### config.mk
export PLATFORM = asap7
export DESIGN_NAME = fetch_sequencer
export DESIGN_NICKNAME = d
export VERILOG_FILES = /design/src/rtl/fetch_sequencer.sv
export SDC_FILE = /design/constraint.sdc
export NUM_CORES = 1
export LEC_CHECK = 0
export ABC_CLOCK_PERIOD_IN_PS = 920
export BUFFER_PORTS_ARGS = -buffer_cell BUFx2_ASAP7_75t_R
export CORE_ASPECT_RATIO = 0.5
export CORE_MARGIN = 2.5
export CORE_UTILIZATION = 63
export CORNER = TC
export CTS_CLUSTER_DIAMETER = 25
export DETAILED_ROUTE_END_ITERATION = 8
export PLACE_DENSITY = 0.9
export SLEW_MARGIN = 20
export SYNTH_ARGS = -nofsm -noshare
export SYNTH_HDL_FRONTEND = slang
export SYNTH_SLANG_ARGS = --single-unit
### constraint.sdc
# times in ps, capacitances in fF
create_clock -name clk -period 920 [get_ports clk]
set_clock_uncertainty 15 [all_clocks]
set_input_delay 184 -clock clk [delete_from_list [all_inputs] [get_ports clk]]
set_output_delay 184 -clock clk [all_outputs]
set_load 10 [all_outputs]
### src/rtl/fetch_sequencer.sv
// Instruction fetch front end: owns the PC, buffers {pc, inst, fault} in an
// in-order queue and hands entries to decode over valid/ready; flushes on redirect/trap.
module fetch_sequencer #(
    parameter logic [31:0] RESET_PC    = 32'h0000_0000,
    parameter int          QUEUE_DEPTH = 4,
    parameter int          IMEM_BYTES  = 1024
) (
    input  logic        clk,
    input  logic        reset,
    output logic [31:0] imem_pc,
    input  logic [31:0] imem_inst,
    input  logic        redirect_valid,
    input  logic [31:0] redirect_pc,
    input  logic        trap_valid,
    input  logic [31:0] trap_pc,
    output logic        out_valid,
    input  logic        out_ready,
    output logic [31:0] out_pc,
    output logic [31:0] out_inst,
    output logic        out_fault
);
    localparam int          AW      = $clog2(QUEUE_DEPTH);
    localparam logic [AW:0] DEPTH   = (AW+1)'(QUEUE_DEPTH);
    localparam logic [31:0] LAST_PC = 32'(IMEM_BYTES - 4);

    localparam logic [0:0] FETCH  = 1'b0;
    localparam logic [0:0] HALTED = 1'b1;

    logic [0:0]    state;
    logic [31:0]   pc;
    logic [AW:0]   count;
    logic [AW-1:0] rd_ptr;
    logic [AW-1:0] wr_ptr;

    logic [31:0] q_pc    [QUEUE_DEPTH];
    logic [31:0] q_inst  [QUEUE_DEPTH];
    logic        q_fault [QUEUE_DEPTH];

    logic flush;
    logic has_data;
    logic deq;
    logic enq;
    logic pc_fault;

    assign flush    = trap_valid | redirect_valid;
    assign has_data = (count != '0);
    assign pc_fault = (pc[1:0] != 2'b00) || (pc > LAST_PC);

    assign out_valid = has_data & ~flush;
    assign deq       = out_valid & out_ready;
    // A full queue may still accept when the head leaves in the same cycle.
    assign enq       = (state == FETCH) && !flush && ((count != DEPTH) || deq);

    assign imem_pc   = pc;
    assign out_pc    = has_data ? q_pc[rd_ptr]    : 32'h0;
    assign out_inst  = has_data ? q_inst[rd_ptr]  : 32'h0;
    assign out_fault = has_data ? q_fault[rd_ptr] : 1'b0;

    // Queue storage carries no reset; emptiness is tracked by count alone.
    always_ff @(posedge clk) begin
        if (enq) begin
            q_pc[wr_ptr]    <= pc;
            q_inst[wr_ptr]  <= pc_fault ? 32'h0 : imem_inst;
            q_fault[wr_ptr] <= pc_fault;
        end
    end

    always_ff @(posedge clk) begin
        if (reset) begin
            pc     <= RESET_PC;
            count  <= '0;
            rd_ptr <= '0;
            wr_ptr <= '0;
            state  <= FETCH;
        end else if (flush) begin
            pc     <= trap_valid ? trap_pc : redirect_pc;
            count  <= '0;
            rd_ptr <= '0;
            wr_ptr <= '0;
            state  <= FETCH;
        end else begin
            if (enq) begin
                wr_ptr <= wr_ptr + AW'(1);
                if (pc_fault) begin
                    state <= HALTED;
                end else begin
                    pc <= pc + 32'd4;
                end
            end
            if (deq) begin
                rd_ptr <= rd_ptr + AW'(1);
            end
            count <= count + (AW+1)'(enq) - (AW+1)'(deq);
        end
    end
endmodule
### asap7_excerpts/config.mk
# Excerpt of asap7/config.mk
# The design's config.mk overrides what is set with ?=.
export DONT_USE_CELLS          = *x1p*_ASAP7* *xp*_ASAP7*
export DONT_USE_CELLS          += SDF* ICG*
export MIN_ROUTING_LAYER       ?= M2
export MIN_CLK_ROUTING_LAYER   ?= M4
export MAX_ROUTING_LAYER       ?= M7
### asap7_excerpts/tech.lef
# Excerpt of asap7/lef/asap7_tech_1x_201209.lef
LAYER M1
  TYPE ROUTING ;
  DIRECTION VERTICAL ;
  PITCH 0.036 ;
  WIDTH 0.018 ;
END M1
LAYER M2
  TYPE ROUTING ;
  DIRECTION HORIZONTAL ;
  WIDTH 0.018 ;
  PITCH 0.045 0.036 ;
END M2
LAYER M3
  TYPE ROUTING ;
  DIRECTION VERTICAL ;
  PITCH 0.036 ;
  WIDTH 0.018 ;
END M3
LAYER M4
  TYPE ROUTING ;
  DIRECTION HORIZONTAL ;
  PITCH 0.048 ;
  WIDTH 0.024 ;
END M4
LAYER M5
  TYPE ROUTING ;
  DIRECTION VERTICAL ;
  PITCH 0.048 ;
  WIDTH 0.024 ;
END M5
LAYER M6
  TYPE ROUTING ;
  DIRECTION HORIZONTAL ;
  PITCH 0.064 ;
  WIDTH 0.032 ;
END M6
LAYER M7
  TYPE ROUTING ;
  DIRECTION VERTICAL ;
  PITCH 0.064 ;
  WIDTH 0.032 ;
  TYPE ROUTING ;
  DIRECTION VERTICAL ;
END M7
# Excerpt of asap7/lef/asap7sc7p5t_28_R_1x_220121a.lef
SITE asap7sc7p5t
  CLASS CORE ;
  SIZE 0.054 BY 0.270 ;
END asap7sc7p5t
### asap7_excerpts/setRC.tcl
# Excerpt of asap7/setRC.tcl
# Resistance in kohm and capacitance in fF, per um of wire. Final timing uses extracted values instead.
set_layer_rc -layer M2 -resistance 4.62311E-02 -capacitance 1.84542E-01
set_layer_rc -layer M3 -resistance 3.63251E-02 -capacitance 1.53955E-01
set_layer_rc -layer M4 -resistance 2.03083E-02 -capacitance 1.89434E-01
set_layer_rc -layer M5 -resistance 1.93005E-02 -capacitance 1.71593E-01
set_layer_rc -layer M6 -resistance 1.18619E-02 -capacitance 1.76146E-01
set_layer_rc -layer M7 -resistance 1.25311E-02 -capacitance 1.47030E-01
set_wire_rc -signal -resistance 3.23151E-02 -capacitance 1.73323E-01
set_wire_rc -clock -resistance 5.13971E-02 -capacitance 1.44549E-01
### asap7_excerpts/cells.lib
/* Parts of the Liberty data used for synthesis and timing (excerpt, values as in the source). It
   holds, for a selection of cell families, the type with the most instances after synthesis (run
   1). It also covers part of the worst setup path after layout (run 1). Delay tables are given for
   some arcs of that path, cut to the rows and columns near its slews and loads. The other tables
   are samples, cut to their first index points. All files have the units and conditions of the
   first. Everything else is left out. */
/* asap7/lib/NLDM/asap7sc7p5t_AO_RVT_TT_nldm_211120.lib.gz */
library (asap7sc7p5t_AO_RVT_TT_nldm_211120) {
  delay_model : table_lookup;
  capacitive_load_unit (1,ff);
  leakage_power_unit : "1pW";
  time_unit : "1ps";
  voltage_unit : "1V";
  nom_temperature : 25;
  nom_voltage : 0.7;
  operating_conditions (PVT_0P7V_25C) {
    process : 1;
    temperature : 25;
    voltage : 0.7;
  }
  cell (AO21x1_ASAP7_75t_R) {
    area : 0.08748;
    leakage_power () {
      value : 121.333;
    }
    pin (Y) {
      direction : output;
      function : "(A1 * A2) + (B)";
    }
    pin (A1) {
      direction : input;
      capacitance : 0.556025;
    }
    pin (A2) {
      direction : input;
      capacitance : 0.57002;
    }
    pin (B) {
      direction : input;
      capacitance : 0.570737;
    }
  }
}
/* asap7/lib/NLDM/asap7sc7p5t_INVBUF_RVT_TT_nldm_220122.lib.gz */
library (asap7sc7p5t_INVBUF_RVT_TT_nldm_211120) {
  lu_table_template (delay_template_7x7_x1) {
    variable_1 : input_net_transition;
    variable_2 : total_output_net_capacitance;
  }
  cell (BUFx24_ASAP7_75t_R) {
    area : 0.4374;
    pin (Y) {
      direction : output;
      function : "A";
      timing () {
        related_pin : "A";
        timing_sense : positive_unate;
        timing_type : combinational;
        cell_fall (delay_template_7x7_x1) {
          index_1 ("80, 160");
          index_2 ("23.04, 46.08, 92.16");
          values ( \
            "51.9473, 57.3235, 66.4244", \
            "68.1914, 73.9716, 83.4696" \
          );
        }
      }
    }
    pin (A) {
      direction : input;
      capacitance : 2.35026;
    }
  }
  cell (INVx1_ASAP7_75t_R) {
    area : 0.04374;
    leakage_power () {
      value : 51.1588;
    }
    pin (Y) {
      direction : output;
      function : "!A";
    }
    pin (A) {
      direction : input;
      capacitance : 0.619928;
    }
  }
}
/* asap7/lib/NLDM/asap7sc7p5t_OA_RVT_TT_nldm_211120.lib.gz */
library (asap7sc7p5t_OA_RVT_TT_nldm_211120) {
  lu_table_template (delay_template_7x7_x1) {
    variable_1 : input_net_transition;
    variable_2 : total_output_net_capacitance;
  }
  cell (OA211x2_ASAP7_75t_R) {
    area : 0.11664;
    pin (Y) {
      direction : output;
      function : "(A1 * B * C) + (A2 * B * C)";
      timing () {
        related_pin : "A2";
        timing_sense : positive_unate;
        timing_type : combinational;
        cell_fall (delay_template_7x7_x1) {
          index_1 ("80, 160");
          index_2 ("1.44, 2.88");
          values ( \
            "53.2941, 57.3994", \
            "68.507, 72.948" \
          );
        }
      }
    }
    pin (A1) {
      direction : input;
      capacitance : 0.488092;
    }
    pin (A2) {
      direction : input;
      capacitance : 0.516908;
    }
    pin (B) {
      direction : input;
      capacitance : 0.393812;
    }
    pin (C) {
      direction : input;
      capacitance : 0.404454;
    }
  }
  cell (OA21x2_ASAP7_75t_R) {
    area : 0.10206;
    leakage_power () {
      value : 177.822;
    }
    pin (Y) {
      direction : output;
      function : "(A1 * B) + (A2 * B)";
      timing () {
        related_pin : "A2";
        timing_sense : positive_unate;
        timing_type : combinational;
        cell_fall (delay_template_7x7_x1) {
          index_1 ("5, 10, 20, 40");
          index_2 ("1.44, 2.88");
          values ( \
            "23.7496, 27.2029", \
            "25.1128, 28.5773", \
            "28.2634, 31.7266", \
            "34.282, 37.7652" \
          );
        }
      }
    }
    pin (A1) {
      direction : input;
      capacitance : 0.554684;
    }
    pin (A2) {
      direction : input;
      capacitance : 0.584891;
    }
    pin (B) {
      direction : input;
      capacitance : 0.572654;
    }
  }
}
/* asap7/lib/NLDM/asap7sc7p5t_SEQ_RVT_TT_nldm_220123.lib */
library (asap7sc7p5t_SEQ_RVT_TT_nldm_220123) {
  lu_table_template (delay_template_7x7) {
    variable_1 : input_net_transition;
    variable_2 : total_output_net_capacitance;
  }
  power_lut_template (passive_power_template_7x1) {
    variable_1 : input_transition_time;
  }
  cell (DFFHQNx1_ASAP7_75t_R) {
    area : 0.2916;
    leakage_power () {
      value : 229.737;
    }
    pin (QN) {
      direction : output;
      function : "IQN";
    }
    pin (CLK) {
      direction : input;
      capacitance : 0.474736;
      internal_power () {
        when : "(!D * !QN)";
        fall_power (passive_power_template_7x1) {
          index_1 ("5, 10, 20");
          values ( \
            "0.573837, 0.570405, 0.564506" \
          );
        }
      }
    }
    pin (D) {
      direction : input;
      capacitance : 0.558822;
    }
    ff (IQN,IQNN) {
      clocked_on : "CLK";
      next_state : "!D";
    }
  }
  cell (DFFHQNx3_ASAP7_75t_R) {
    area : 0.32076;
    pin (QN) {
      direction : output;
      function : "IQN";
      timing () {
        related_pin : "CLK";
        timing_sense : non_unate;
        timing_type : rising_edge;
        cell_fall (delay_template_7x7) {
          index_1 ("10, 20");
          index_2 ("1.44, 2.88");
          values ( \
            "67.3921, 72.3184", \
            "70.7172, 75.6469" \
          );
        }
      }
    }
    pin (CLK) {
      direction : input;
      capacitance : 0.475262;
    }
    pin (D) {
      direction : input;
      capacitance : 0.55868;
    }
    ff (IQN,IQNN) {
      clocked_on : "CLK";
      next_state : "!D";
    }
  }
}
/* asap7/lib/NLDM/asap7sc7p5t_SIMPLE_RVT_TT_nldm_211120.lib.gz */
library (asap7sc7p5t_SIMPLE_RVT_TT_nldm_211120) {
  power_lut_template (power_template_7x7_x1) {
    variable_1 : input_transition_time;
    variable_2 : total_output_net_capacitance;
  }
  cell (NAND2x1_ASAP7_75t_R) {
    area : 0.08748;
    leakage_power () {
      value : 91.2355;
    }
    pin (Y) {
      direction : output;
      function : "(!A) + (!B)";
      internal_power () {
        related_pin : "B";
        rise_power (power_template_7x7_x1) {
          index_1 ("5, 10, 20");
          index_2 ("0.72, 1.44, 2.88");
          values ( \
            "0.193895, 0.201608, 0.207855", \
            "0.186267, 0.19231, 0.1993", \
            "0.178721, 0.183319, 0.190284" \
          );
        }
      }
    }
    pin (A) {
      direction : input;
      capacitance : 0.990183;
    }
    pin (B) {
      direction : input;
      capacitance : 0.990331;
    }
  }
}
## Use of the excerpt's cells after synthesis (run 1)

Cells by type:

| cell | number | total area (um^2) |
|---|---|---|
| DFFHQNx1 | 302 | 88.063 |
| NAND2x1 | 267 | 23.357 |
| OA21x2 | 214 | 21.841 |
| INVx1 | 185 | 8.092 |
| AO21x1 | 143 | 12.510 |
| OA211x2 | 137 | 15.980 |
| other types (30) | 425 | 40.489 |
| total | 1673 | 210.331 |

## Worst setup path after layout (run 1), arc by arc

Extracted parasitics: loads include the wires, and delays are computed at the effective capacitance, not at the whole load.

- Path kind: register -> output
- Clock arrival at the launching flip-flop: 84.8 ps

Arcs:

| cell | arc | edge in and out | wire delay to the input (ps) | slew at the input (ps) | fanout | load (fF) | arc delay (ps) | output arrival (ps) |
|---|---|---|---|---|---|---|---|---|
| DFFHQNx3 | CLK->QN | rise->fall | 0.0 | 18.0 | 2 | 2.48 | 73.6 | 158.4 |
| BUFx10 | A->Y | fall->fall | 0.1 | 30.2 | 92 | 82.73 | 41.6 | 200.0 |
| BUFx24 | A->Y | fall->fall | 36.8 | 131.9 | 76 | 66.11 | 61.4 | 298.3 |
| OA211x2 | A2->Y | fall->fall | 45.1 | 145.5 | 1 | 0.86 | 64.0 | 407.3 |
| OA21x2 | A2->Y | fall->fall | 0.1 | 16.4 | 1 | 0.57 | 25.0 | 432.4 |
| BUFx2 | A->Y | fall->fall | 0.0 | 9.4 | 1 | 10.70 | 34.9 | 467.4 |

- Data arrival time: 470.0 ps
- Required time: 721.0 ps
- Slack: 251.0 ps

==> run summary, run 1 <==
At the end of routability-driven placement, the weighted congestion stood at 0.545. The analysis attributes to cell leakage a power of 232 nW. The number of nets at the end of the flow is 1885. Broken down by cell family, the worst path's largest delay share belongs to buffers and inverters. The final max-slew violation count came to 0.

The number of design rule violations left after detail routing is 0. The cell total after placement is 1880. TritonCTS built the clock tree. The vertical die dimension is 17.9 um. Of all nets on the critical path, the largest fanout is 92. The total count of hold-check failures in the final report came out at 0.

The worst hold path belongs to the class flip-flop to flip-flop. The number of distinct library cell variants in the gate-level netlist after synthesis came out at 36. The gate count after technology mapping came out at 1673.

The sequential element share of the synthesized area came out at 41.9%. Traced cell by cell, the critical path runs through BUFx10 > BUFx24 > OA211x2 > OA21x2 > BUFx2. Data arrives at the worst endpoint at 470 ps. The fraction of synthesized cell area taken by the top area cell type came out at 41.9%.

The number of buffers added on ports is 198. The largest individual stage delay along the critical path comes from the cell DFFHQNx3. The transition time at the pin with the least slew margin is 263 ps.

The post-cts gate resize count came out at 0. The depth of the most critical reg-to-reg path is 7. The critical path in this run is classified as flip-flop to primary output. The count of filler cells inserted in the layout is 1711. The first-pass iteration count of the detailed router came out at 4. STA classifies the critical path endpoint as a primary output.

The maximum clock frequency is 1490 MHz. The CTS buffer count came out at 16. By area the synthesized netlist is led by DFFHQNx1 42%, NAND2x1 11%, OA21x2 10%. The width of the chip is 30.8 um. The switching power total is 219 uW.

The mean cell area of the mapped netlist came out at 0.126 um^2. Across the VDD grid, the largest voltage drop is 2.09 mV. Global routing used 9.35% of the available tracks.

The synthesis-stage register bit count came out at 302. The run finished with clean final reports. The portion of total power attributed to sequential cells came out at 52.9%. In this run the post-CTS setup repair buffer count came out at 0.

The CTS sink count came out at 302. Summed over all failing endpoints, the final setup total negative slack is 0 ps. The number of synthesis warnings came out at 1. The headroom to the max-slew limit came out at 17.9%. The initial core utilization is 64.3%. The proportion of total power due to net switching came out at 25.1%. The worst hold path was traced through 2 stages.

The maximum clock path buffer count came out at 3. The final wirelength came out at 4.48 mm. The worst path required time is 721 ps. The number of top-level design ports is 199. The mapped netlist covers 210 um^2. The tool flagged a number of max-cap violations equal to 0. In this run the number of cells on the critical path is 5. The top cell types in the final layout, fill and taps aside, are 300 x DFFHQNx1, 267 x NAND2x1, 214 x OA21x2. The sequential cell area in the final layout is 88.1 um^2.

The average via count per standard cell came out at 7.59. The first-pass GRT wire length came out at 6.84 mm. Combinational cells account for 14.2% of the total power. Clock-pin slew was measured on the worst setup and hold paths at 20 ps. The clock latency at the later pin of the worst-skew pair is 87 ps. The wire length per cell after detailed routing is 2.35 um. The number of diodes added for antenna fixing came out at 0. The area growth from synthesis to layout is 8.48%. The power density normalized to cell area is 3820 nW/um^2. The clock network accounts for 32.9% of the total power. The layout cell share with drive strength beyond 1 came out at 41.8%. The CTS root buffer is BUFx8. For the finished layout, the period the worst path requires is 669 ps.

The count of placed standard cells in the final layout, fillers left out is 1909. The share of async-settable or async-resettable flops after synthesis came out at 0%. Detailed routing inserted a total of 14.5k vias.

The sum of buffers and inverters on the critical path came out at 3. The total congestion overflow after global routing came out at 0. Setup violations remaining at the end of the flow were counted as 0. The H-tree level count came out at 1. The final critical path takes up 72.7% of the cycle. The die covers 553 um^2.

The number of DRC violations after detailed-routing iteration 0 came out at 340. Setup repair after global routing left no endpoint under its margin. The number of buffers added to fix hold violations after cts is 0. The pin count of the biggest net entering global routing came out at 168. The largest area contributor in the synthesized netlist is DFFHQNx1. The net count of the mapped netlist is 1775.

The number of routed nets with antenna violations came out at 0. The site row count is 47. The final HPWL from detailed placement is 3.02 mm. Cell internal power was estimated by the tool at 653 uW. The placeable core region came out at 327 um^2. The delay of the slowest cell on the worst path came out at 74 ps. The via count of the first global-routing pass is 13.1k. The flip-flop cell with the highest count after synthesis is DFFHQNx1. The most common cell after layout, fill and taps aside is DFFHQNx1.

STA classifies the critical path startpoint as a flip-flop. In the final layout, the multi-input gates occupy 105 um^2.
## synthesized netlist by cell type (3+ instances only)
master    count
DFFHQNx1    302
NAND2x1     267
OA21x2      214
INVx1       185
AO21x1      143
OA211x2     137
AND2x2      118
BUFx2       107
NOR2x1       70
AND3x1       18
BUFx3        16
OR3x1        13
AO22x1       11
AND2x4        8
AO221x1       7
NAND3x1       7
XNOR2x2       7
OR4x1         6
AOI21x1       5
AND5x2        4
AND4x1        3
OAI21x1       3
OR2x2         3
XOR2x2        3
## power by group through the flow
stage          clock network (mW)  registers, mW  logic, mW
4_1_cts                     0.286          0.463      0.123
5_1_grt                     0.298          0.463      0.129
6_report                    0.287          0.462      0.124
3_5_place_dp                    0          0.476      0.123
2_1_floorplan                   0          0.472      0.106
3_3_place_gp                    0          0.475      0.121
## sequential cells by signal, indices dropped and copies added, names as in the netlist, named ones only
register	cells
count	3
imem_pc	32
q_fault	4
q_inst	128
q_pc	128
rd_ptr	2
state	1
wr_ptr	2
## worst paths after layout
check | slack (ps) | end | startpoint
worst max register to register | 477 | q_inst[1][19] | count[0]
worst min register to register | 50 | q_inst[3][7] | q_inst[3][7]
worst min-delay path | 50 | q_inst[3][7] | q_inst[3][7]
worst max-delay path | 251 | out_pc[6] | flip-flop
## area by class of cell
type	count	area share, %
clock buffers	23	2.82
clock inverters	3	0.160
inverters	185	3.55
multi-input cells	1061	45.9
flip-flops and latches	302	38.6
well taps	118	1.51
repair buffers	217	7.46
## logic make-up (layout without fill, tap and decap cells)
logic type | count (synthesis) | after routing | share of synthesized area, %
adder cells (fa/ha/maj) | 1 | 1 | 0.0970
XOR/XNOR | 10 | 10 | 0.763
AND/OR/NAND/NOR | 525 | 525 | 22.9
buffers and inverters | 310 | 428 | 8.36
AO/OA/AOI/OAI | 525 | 525 | 26.0
flip-flops | 302 | 302 | 41.9
## layer usage
layer | track usage, % | vias up | wire length [um]
M1 | - | 5709 | -
M2 | 19.6 | 7683 | 1510
M3 | 20.2 | 873 | 2270
M4 | 2.10 | 225 | 424
M5 | 3.29 | 2 | 274
M6 | 0 | 0 | 0
M7 | 0 | - | 0
## worst register-to-register path, delay by kind of cell (launching register included)
| kind | cells | stage delay, ps |
|---|---|---|
| AO/OA/AOI/OAI | 1 | 24 |
| flip-flops | 1 | 69 |
| buffers and inverters | 1 | 67 |
| AND/OR/NAND/NOR | 5 | 258 |
## metrics by stage
step	utilization, %	worst slack (ps)	power (mW)	area (um^2)	hold slack, ps
floorplan	-	401	0.578	210	48.6
global placement	67.4	263	0.596	220	49.8
detailed placement	67.5	255	0.598	221	49.8
CTS	69.6	296	0.872	227	50.2
global route	69.8	263	0.889	228	52.0
finish	69.8	251	0.873	228	50.1
No activity file was read; power rests on OpenSTA's default activity.
==> run 2, diff against run 1 <==
Settings changed: ABC_CLOCK_PERIOD_IN_PS 920 to 560, CORE_UTILIZATION 63 to 53, PLACE_DENSITY 0.9 to 0.81.
Clock period 920 ps to 560 ps, I/O delays scaled along.
==> run 2 against run 1 <==
Against the previous run:
- clock-buffer cell count is 2 higher
- routed wire length is 2.4% higher
- worst setup slack worse by 230 ps
- design area hardly changed
- combinational power is 64% higher
- largest cell class unchanged
==> run summary, run 2 (synthesis results as in run 1) <==
The setup slack after placement came out at 61.3 ps. The H-tree level count came out at 1. The run finished with clean final reports.

Relative to the synthesized area, the layout overhead comes to 8.39%. The average via count per standard cell is 7.53. The site row count is 51. The congestion estimate from routability-driven global placement came to 0.535. The CTS buffer count is 16. The worst hold path belongs to the class primary input to flip-flop.

The total count of hold-check failures in the final report is 0. The vertical die dimension is 19.1 um. Setup total negative slack on the finished layout was measured at 0 ps. The destination of the worst register-to-register timing path is count[2]. The total congestion overflow after global routing came out at 0. The headroom to the max-slew limit came out at 26.0%.

The reg-to-reg critical path startpoint is count[0]. The die area is 633 um^2. After layout, the worst setup slack is 17.7 ps. The tree is rooted in a BUFx8.

The number of design rule violations left after detail routing is 0. IR analysis of the VDD net gives a maximum drop of 2.49 mV. The worst hold path begins at trap_pc[12]. Data on the critical path is required at its endpoint by 433 ps. The final max-slew violation count is 0. The share of the clock period used by the worst path is 96.8%. In the layout the commonest cells are 300 x DFFHQNx1, 267 x NAND2x1, 214 x OA21x2. The number of buffers added on ports came out at 198.

The worst setup path is captured at a primary output. Dividing the detail-routed wire length by the instance count gives 2.39 um. Measured along the x axis, the die boundary spans 33.2 um. For the worst setup path, the data arrival time is 415 ps. The top fanout value on the critical path came out at 67. Max-cap violations in this run came to 0. The CTS sink count came out at 302. The clock latency at the later pin of the worst-skew pair is 88 ps. The category of the worst setup path launch point is a flip-flop. The initial utilization of the core area, before any placement, comes to 54.3%. 199 I/O pins were placed. The cell total after placement came out at 1895. The final number of setup-violating endpoints came out at 0.

The count of placed standard cells in the final layout, fillers left out is 1922. The final HPWL from detailed placement is 3.01 mm. The placeable core region is 387 um^2.

Setup repair after global routing left no endpoint under its margin. The first-pass iteration count of the detailed router came out at 4. The number of routed nets with antenna violations came out at 0.

The final wirelength came out at 4.59 mm. The number of diodes added for antenna fixing is 0. The post-cts gate resize count came out at 0. The number of DRC violations after detailed-routing iteration 0 is 426.

The maximum clock path buffer count came out at 3. Global routing used 8.47% of the available tracks across all layers. Counting I/O delays and the setup requirement, the final critical path takes 542 ps. The first-pass GRT wire length came out at 7.05 mm. Power spread over the standard cell area amounts to 6150 nW/um^2. Across all register-to-register paths, the minimum setup slack is 156 ps.

Summing over every cut layer, the via total after detailed routing is 14.5k. For the pin with the worst max-slew slack, the measured transition is 237 ps. By startpoint and endpoint, the worst setup path is classified as flip-flop to primary output.

The number of buffers added to fix hold violations after cts is 0. The depth of the worst hold-timing path came out at 2. The net count of the finished layout is 1887. The depth of the most critical reg-to-reg path is 10.

The register clock-pin slew on the reported worst setup and hold paths came out at 21 ps. The clock tree from TritonCTS is done. The pin count of the biggest net entering global routing is 117. The number of setup buffers added after CTS is 0. In this run the static leakage power is 230 nW.

The maximum clock frequency came out at 1840 MHz. Leaving out fill and tap cells, the most frequent cell in the layout is DFFHQNx1. Of the cells placed in the final design, the portion with a size suffix greater than 1 is 41.9%.

The via count of the first global-routing pass is 13.2k. The terminating pin of the worst hold path is imem_pc[12].
==> run 2: cell types whose count changed in the layout (fill, tap and decap cells not counted) <==
| cell | before | now |
|---|---|---|
| BUFx2 | 200 | 201 |
| BUFx10 | 4 | 2 |
| BUFx4f | 0 | 3 |
| INVx13 | 1 | 0 |
| CKINVDCx8 | 0 | 1 |
| BUFx3 | 10 | 14 |
| INVx3 | 2 | 1 |
| BUFx24 | 3 | 1 |
==> run 2: layout make-up <==
type / count / area, um^2
fillers: 2009 / 159
multi-input cells: 1061 / 105
flip-flops and latches: 302 / 88.1
repair buffers: 219 / 17.0
inverters: 185 / 8.11
clock buffers: 25 / 5.99
well taps: 128 / 3.73
clock inverters: 2 / 0.394
==> run 2: metrics by stage <==
stage          utilization (%)  hold slack (ps)  total power, mW  cell area (um^2)
6_report                  58.8             42.3             1.40               228
5_1_grt                   58.8             37.5             1.43               228
4_1_cts                   58.8             38.3             1.41               228
3_5_place_dp              57.2             49.9            0.983               222
3_3_place_gp              57.2             49.8            0.981               222
2_1_floorplan                -             48.6            0.950               210
==> run 2: worst max-delay path by stage <==
stage,endpoint,slack [ps]
after floorplan,count[2],153
after global placement,count[2],65
after detailed placement,count[2],61
after CTS,out_inst[13],40
after global routing,out_inst[7],14
final,out_inst[13],18
==> run 2: power breakdown <==
| part | internal, mW | switching [mW] |
|---|---|---|
| Sequential | 0.712 | 0.0452 |
| Clock | 0.223 | 0.220 |
| Combinational | 0.112 | 0.0903 |
| Total | 1.05 | 0.356 |
==> run 2: critical path, stage by stage (launching register included) <==
cell and delay (ps):
DFFHQNx3 99, BUFx6f 42, OA211x2 69, OA21x2 26, BUFx2 36
==> run 2: metal layers <==
layer  routed length, um  GRT usage (%)  up-vias
M5                   301           3.04        0
M6                     0              0        0
M4                   364           1.83      217
M3                  2270           18.1      764
M7                     0              0        -
M1                     -              -     5713
M2                  1660           18.0     7776
==> run 3, diff against run 2 <==
Settings changed: ABC_AREA set to 1, ABC_CLOCK_PERIOD_IN_PS 560 to 658, CORE_UTILIZATION 53 to 64, PLACE_DENSITY 0.81 to 0.91.
Clock period 560 ps to 658 ps, I/O delays scaled along.
==> run 3 against run 2 <==
Against the previous run:
- critical endpoint is now out_inst[15]
- design area is 3.2% higher
- largest power group unchanged
- clock power fell by 11%
- synthesized cell count rose by 0.78%
- hold slack lost 6.5 ps
==> run summary, run 3 <==
The sequential element share of the synthesized area is 40.3%. On the critical path the largest part of the delay comes from flip-flops. Counting stages on the worst path, the most repeated cell is AO21x1.

The reg-to-reg critical path startpoint is count[1]. For this design, the sink count on the clock tree is 302. The number of DRC violations after detailed-routing iteration 0 is 298.

The post-placement cell area came out at 228 um^2. By area the synthesized netlist is led by DFFHQNx1 40%, AOI21x1 15%, AO21x1 14%. The type of destination of the critical path is a primary output. The number of nets at the end of the flow is 1898. The detailed router put a total of 1.55 mm of wire on M2. The number of placed instances, taps included, is 1896. The number of design rule violations left after detail routing is 0.

The post-cts gate resize count is 0. The final max-slew violation count is 0. The synthesis-stage register bit count came out at 302. The count of maximum capacitance violations is 0. The wire length per cell after detailed routing came out at 2.40 um. The worst register-to-register path ends at q_pc[0][15]. For hold timing, the worst endpoint is q_pc[3][17]. The depth of the most critical reg-to-reg path is 8. The overall power after layout is 1.27 mW. The netlist uses 31 different library cells.

The CTS buffer count came out at 16. The slowest stage of the critical path belongs to the cell DFFHQNx3. The wire-length estimate of the detail-placed layout is 3.22 mm. The worst setup path is launched from a flip-flop. For this run, the leading register cell type out of synthesis is DFFHQNx1.

Clock tree synthesis selected as its root buffer the cell BUFx8. The number of synthesis warnings is 1. The site row count is 47. TritonCTS built the clock tree.

The count of placed standard cells in the final layout, fillers left out is 1924. Clock-pin slew was measured on the worst setup and hold paths at 19 ps. The arrival time at the worst endpoint came out at 466 ps. At the worst endpoint, the required time is 511 ps.

Static timing analysis puts the maximum clock frequency at 1630 MHz. The most frequent cell after synthesis is AO21x1. The global-route total usage across every layer came out at 9.66%.

For the pin with the worst max-slew slack, the measured transition is 228 ps. Sorting the synthesized cells by how often they occur yields 353 x AO21x1, 302 x DFFHQNx1, 281 x AOI21x1. The sum of buffers and inverters on the critical path is 2. The via count of the first global-routing pass came out at 13.9k. The total M4 wirelength after detailed routing is 595 um. Leaving out fill and tap cells, the most frequent cells in the layout are 353 x AO21x1, 300 x DFFHQNx1, 281 x AOI21x1. The placeable core region is 331 um^2. The signed area change from the synthesized netlist to the final layout came out at 7.72%. The most common cell after layout, fill and taps aside is AO21x1.

The tightest min-delay check is of the flip-flop to flip-flop type. The netlist area before placement is 219 um^2. The worst hold path begins at q_pc[3][17]. The total count of hold-check failures in the final report came to 0. The count of filler cells inserted in the layout came out at 1691. The pin count of the biggest net entering global routing is 94. The detail route stage leaves a number of antenna-violating nets equal to 0.

The smallest clock period supported by the final layout is computed as 613 ps. For this design the top-level I/O count stands at 199. For this run the aggregate overflow at the end of global routing stands at 0. The top fanout value on the critical path came out at 93. Once the floorplan was initialized, standard cells occupied 66.0% of the core.

The depth of the worst hold-timing path is 1. Hold repair after CTS inserted 0 buffers. The die area is 562 um^2. In the synthesized netlist, the number of instances is 1686. In this run the tool buffered the top-level ports with 198 buffer cells. The M3 wire length is 2.26 mm. The biggest area contributor in the post-synthesis netlist is DFFHQNx1.

The first global-routing pass estimated 7.18 mm of wire. Clock latency on the worst-skew pair, taken at its later pin, is 86 ps. Summed over all cells, the static leakage comes to 208 nW. The H-tree level count came out at 1. The worst-case IR drop observed on VDD is 2.55 mV. The maximum clock path buffer count is 3. The power density normalized to cell area came out at 5390 nW/um^2. The worst-case register-to-register setup slack is 230 ps.

The net count of the mapped netlist is 1788. The smallest hold slack came out at 35.8 ps. The delay of the slowest cell on the worst path came out at 121 ps. The headroom to the max-slew limit came out at 28.8%. The highest metal layer with signal wires is M5. For this block, the via count after detailed routing is 15.2k. The critical path goes through BUFx6f > AO21x1 > AO21x1 > AOI21x1 > BUFx2. The final wirelength came out at 4.62 mm. The fraction of synthesized cell area taken by the top area cell type came out at 40.3%. The area of all placed cells without fillers came out at 235 um^2. The first-pass iteration count of the detailed router is 4.

The flow ran to the end, and the final reports show no timing, DRC or antenna violations. After routing, the total negative slack on setup checks comes to 0 ps. The worst setup path is of the flip-flop to primary output kind.

The number of setup buffers added after CTS is 0. After synthesis, the share of flip-flops with an asynchronous set or reset is 0%. The final weighted congestion of routability-driven global placement is 0.550. Setup repair after global routing left no endpoint under its margin. The vertical die dimension is 18.1 um. The final number of setup-violating endpoints came out at 0. The post-route netlist has 19.9% of its cells at a drive strength greater than 1. The number of diodes added for antenna fixing is 0. The mean cell area of the mapped netlist came out at 0.130 um^2.

The share of the clock period used by the worst path came out at 93.2%. Dividing the detail-routed via count by the number of cells gives 7.89. The width of the chip came out at 31.1 um.
-- run 3: cell families after synthesis --
logic type | Yosys count | share of synthesized area, %
AO/OA/AOI/OAI | 746 | 35.2
flip-flops | 302 | 40.3
AND/OR/NAND/NOR | 376 | 16.5
XOR/XNOR | 7 | 0.514
adder cells (fa/ha/maj) | 1 | 0.0934
buffers and inverters | 254 | 7.39
-- run 3: power by group --
| part | internal, mW | switching [mW] |
|---|---|---|
| combinational | 0.101 | 0.118 |
| sequential | 0.622 | 0.0331 |
| clock | 0.206 | 0.188 |
| total | 0.929 | 0.340 |
-- run 3: layer usage --
metal  GRT usage [%]  up-vias
M6                 0        0
M2              21.3     8161
M1                 -     5851
M7                 0        -
M4              2.83      188
M3              20.3      975
M5              2.30        0
-- run 3: worst max path at each step --
stage / start / end / slack [ps] / cells past startpoint
after detailed placement: redirect_valid / q_pc[0][15] / 109 / 9
after floorplan: trap_valid / count[2] / 269 / 11
after global routing: flip-flop / out_pc[12] / 39 / 6
after global placement: redirect_valid / q_pc[0][13] / 120 / 9
final: flip-flop / out_inst[15] / 45 / 5
after CTS: flip-flop / out_pc[12] / 57 / 6
-- run 3: through the flow --
stage | util, % | worst slack [ps]
2_1_floorplan | - | 269
3_3_place_gp | 69.0 | 120
3_5_place_dp | 69.0 | 109
4_1_cts | 71.1 | 57.3
5_1_grt | 71.1 | 39.4
6_report | 71.1 | 44.9
-- run 3: final cells by class --
type,count,area [um^2],share of cell area [%]
Multi-Input combinational cell,1130,114,48.6
Timing Repair Buffer,224,17.1,7.27
Tap cell,118,3.44,1.46
Clock buffer,26,6.43,2.73
Clock inverter,2,0.481,0.204
Inverter,122,5.50,2.34
Sequential cell,302,88.1,37.4
-- run 3: worst register-to-register path, stage delays in order (launching register included) --
cell,delay [ps]
DFFHQNx1,64
NAND2x1,23
AOI211x1,21
NOR2x1,26
NAND2x2,65
INVx3,72
BUFx6f,58
NOR2x1,49
AO21x1,22
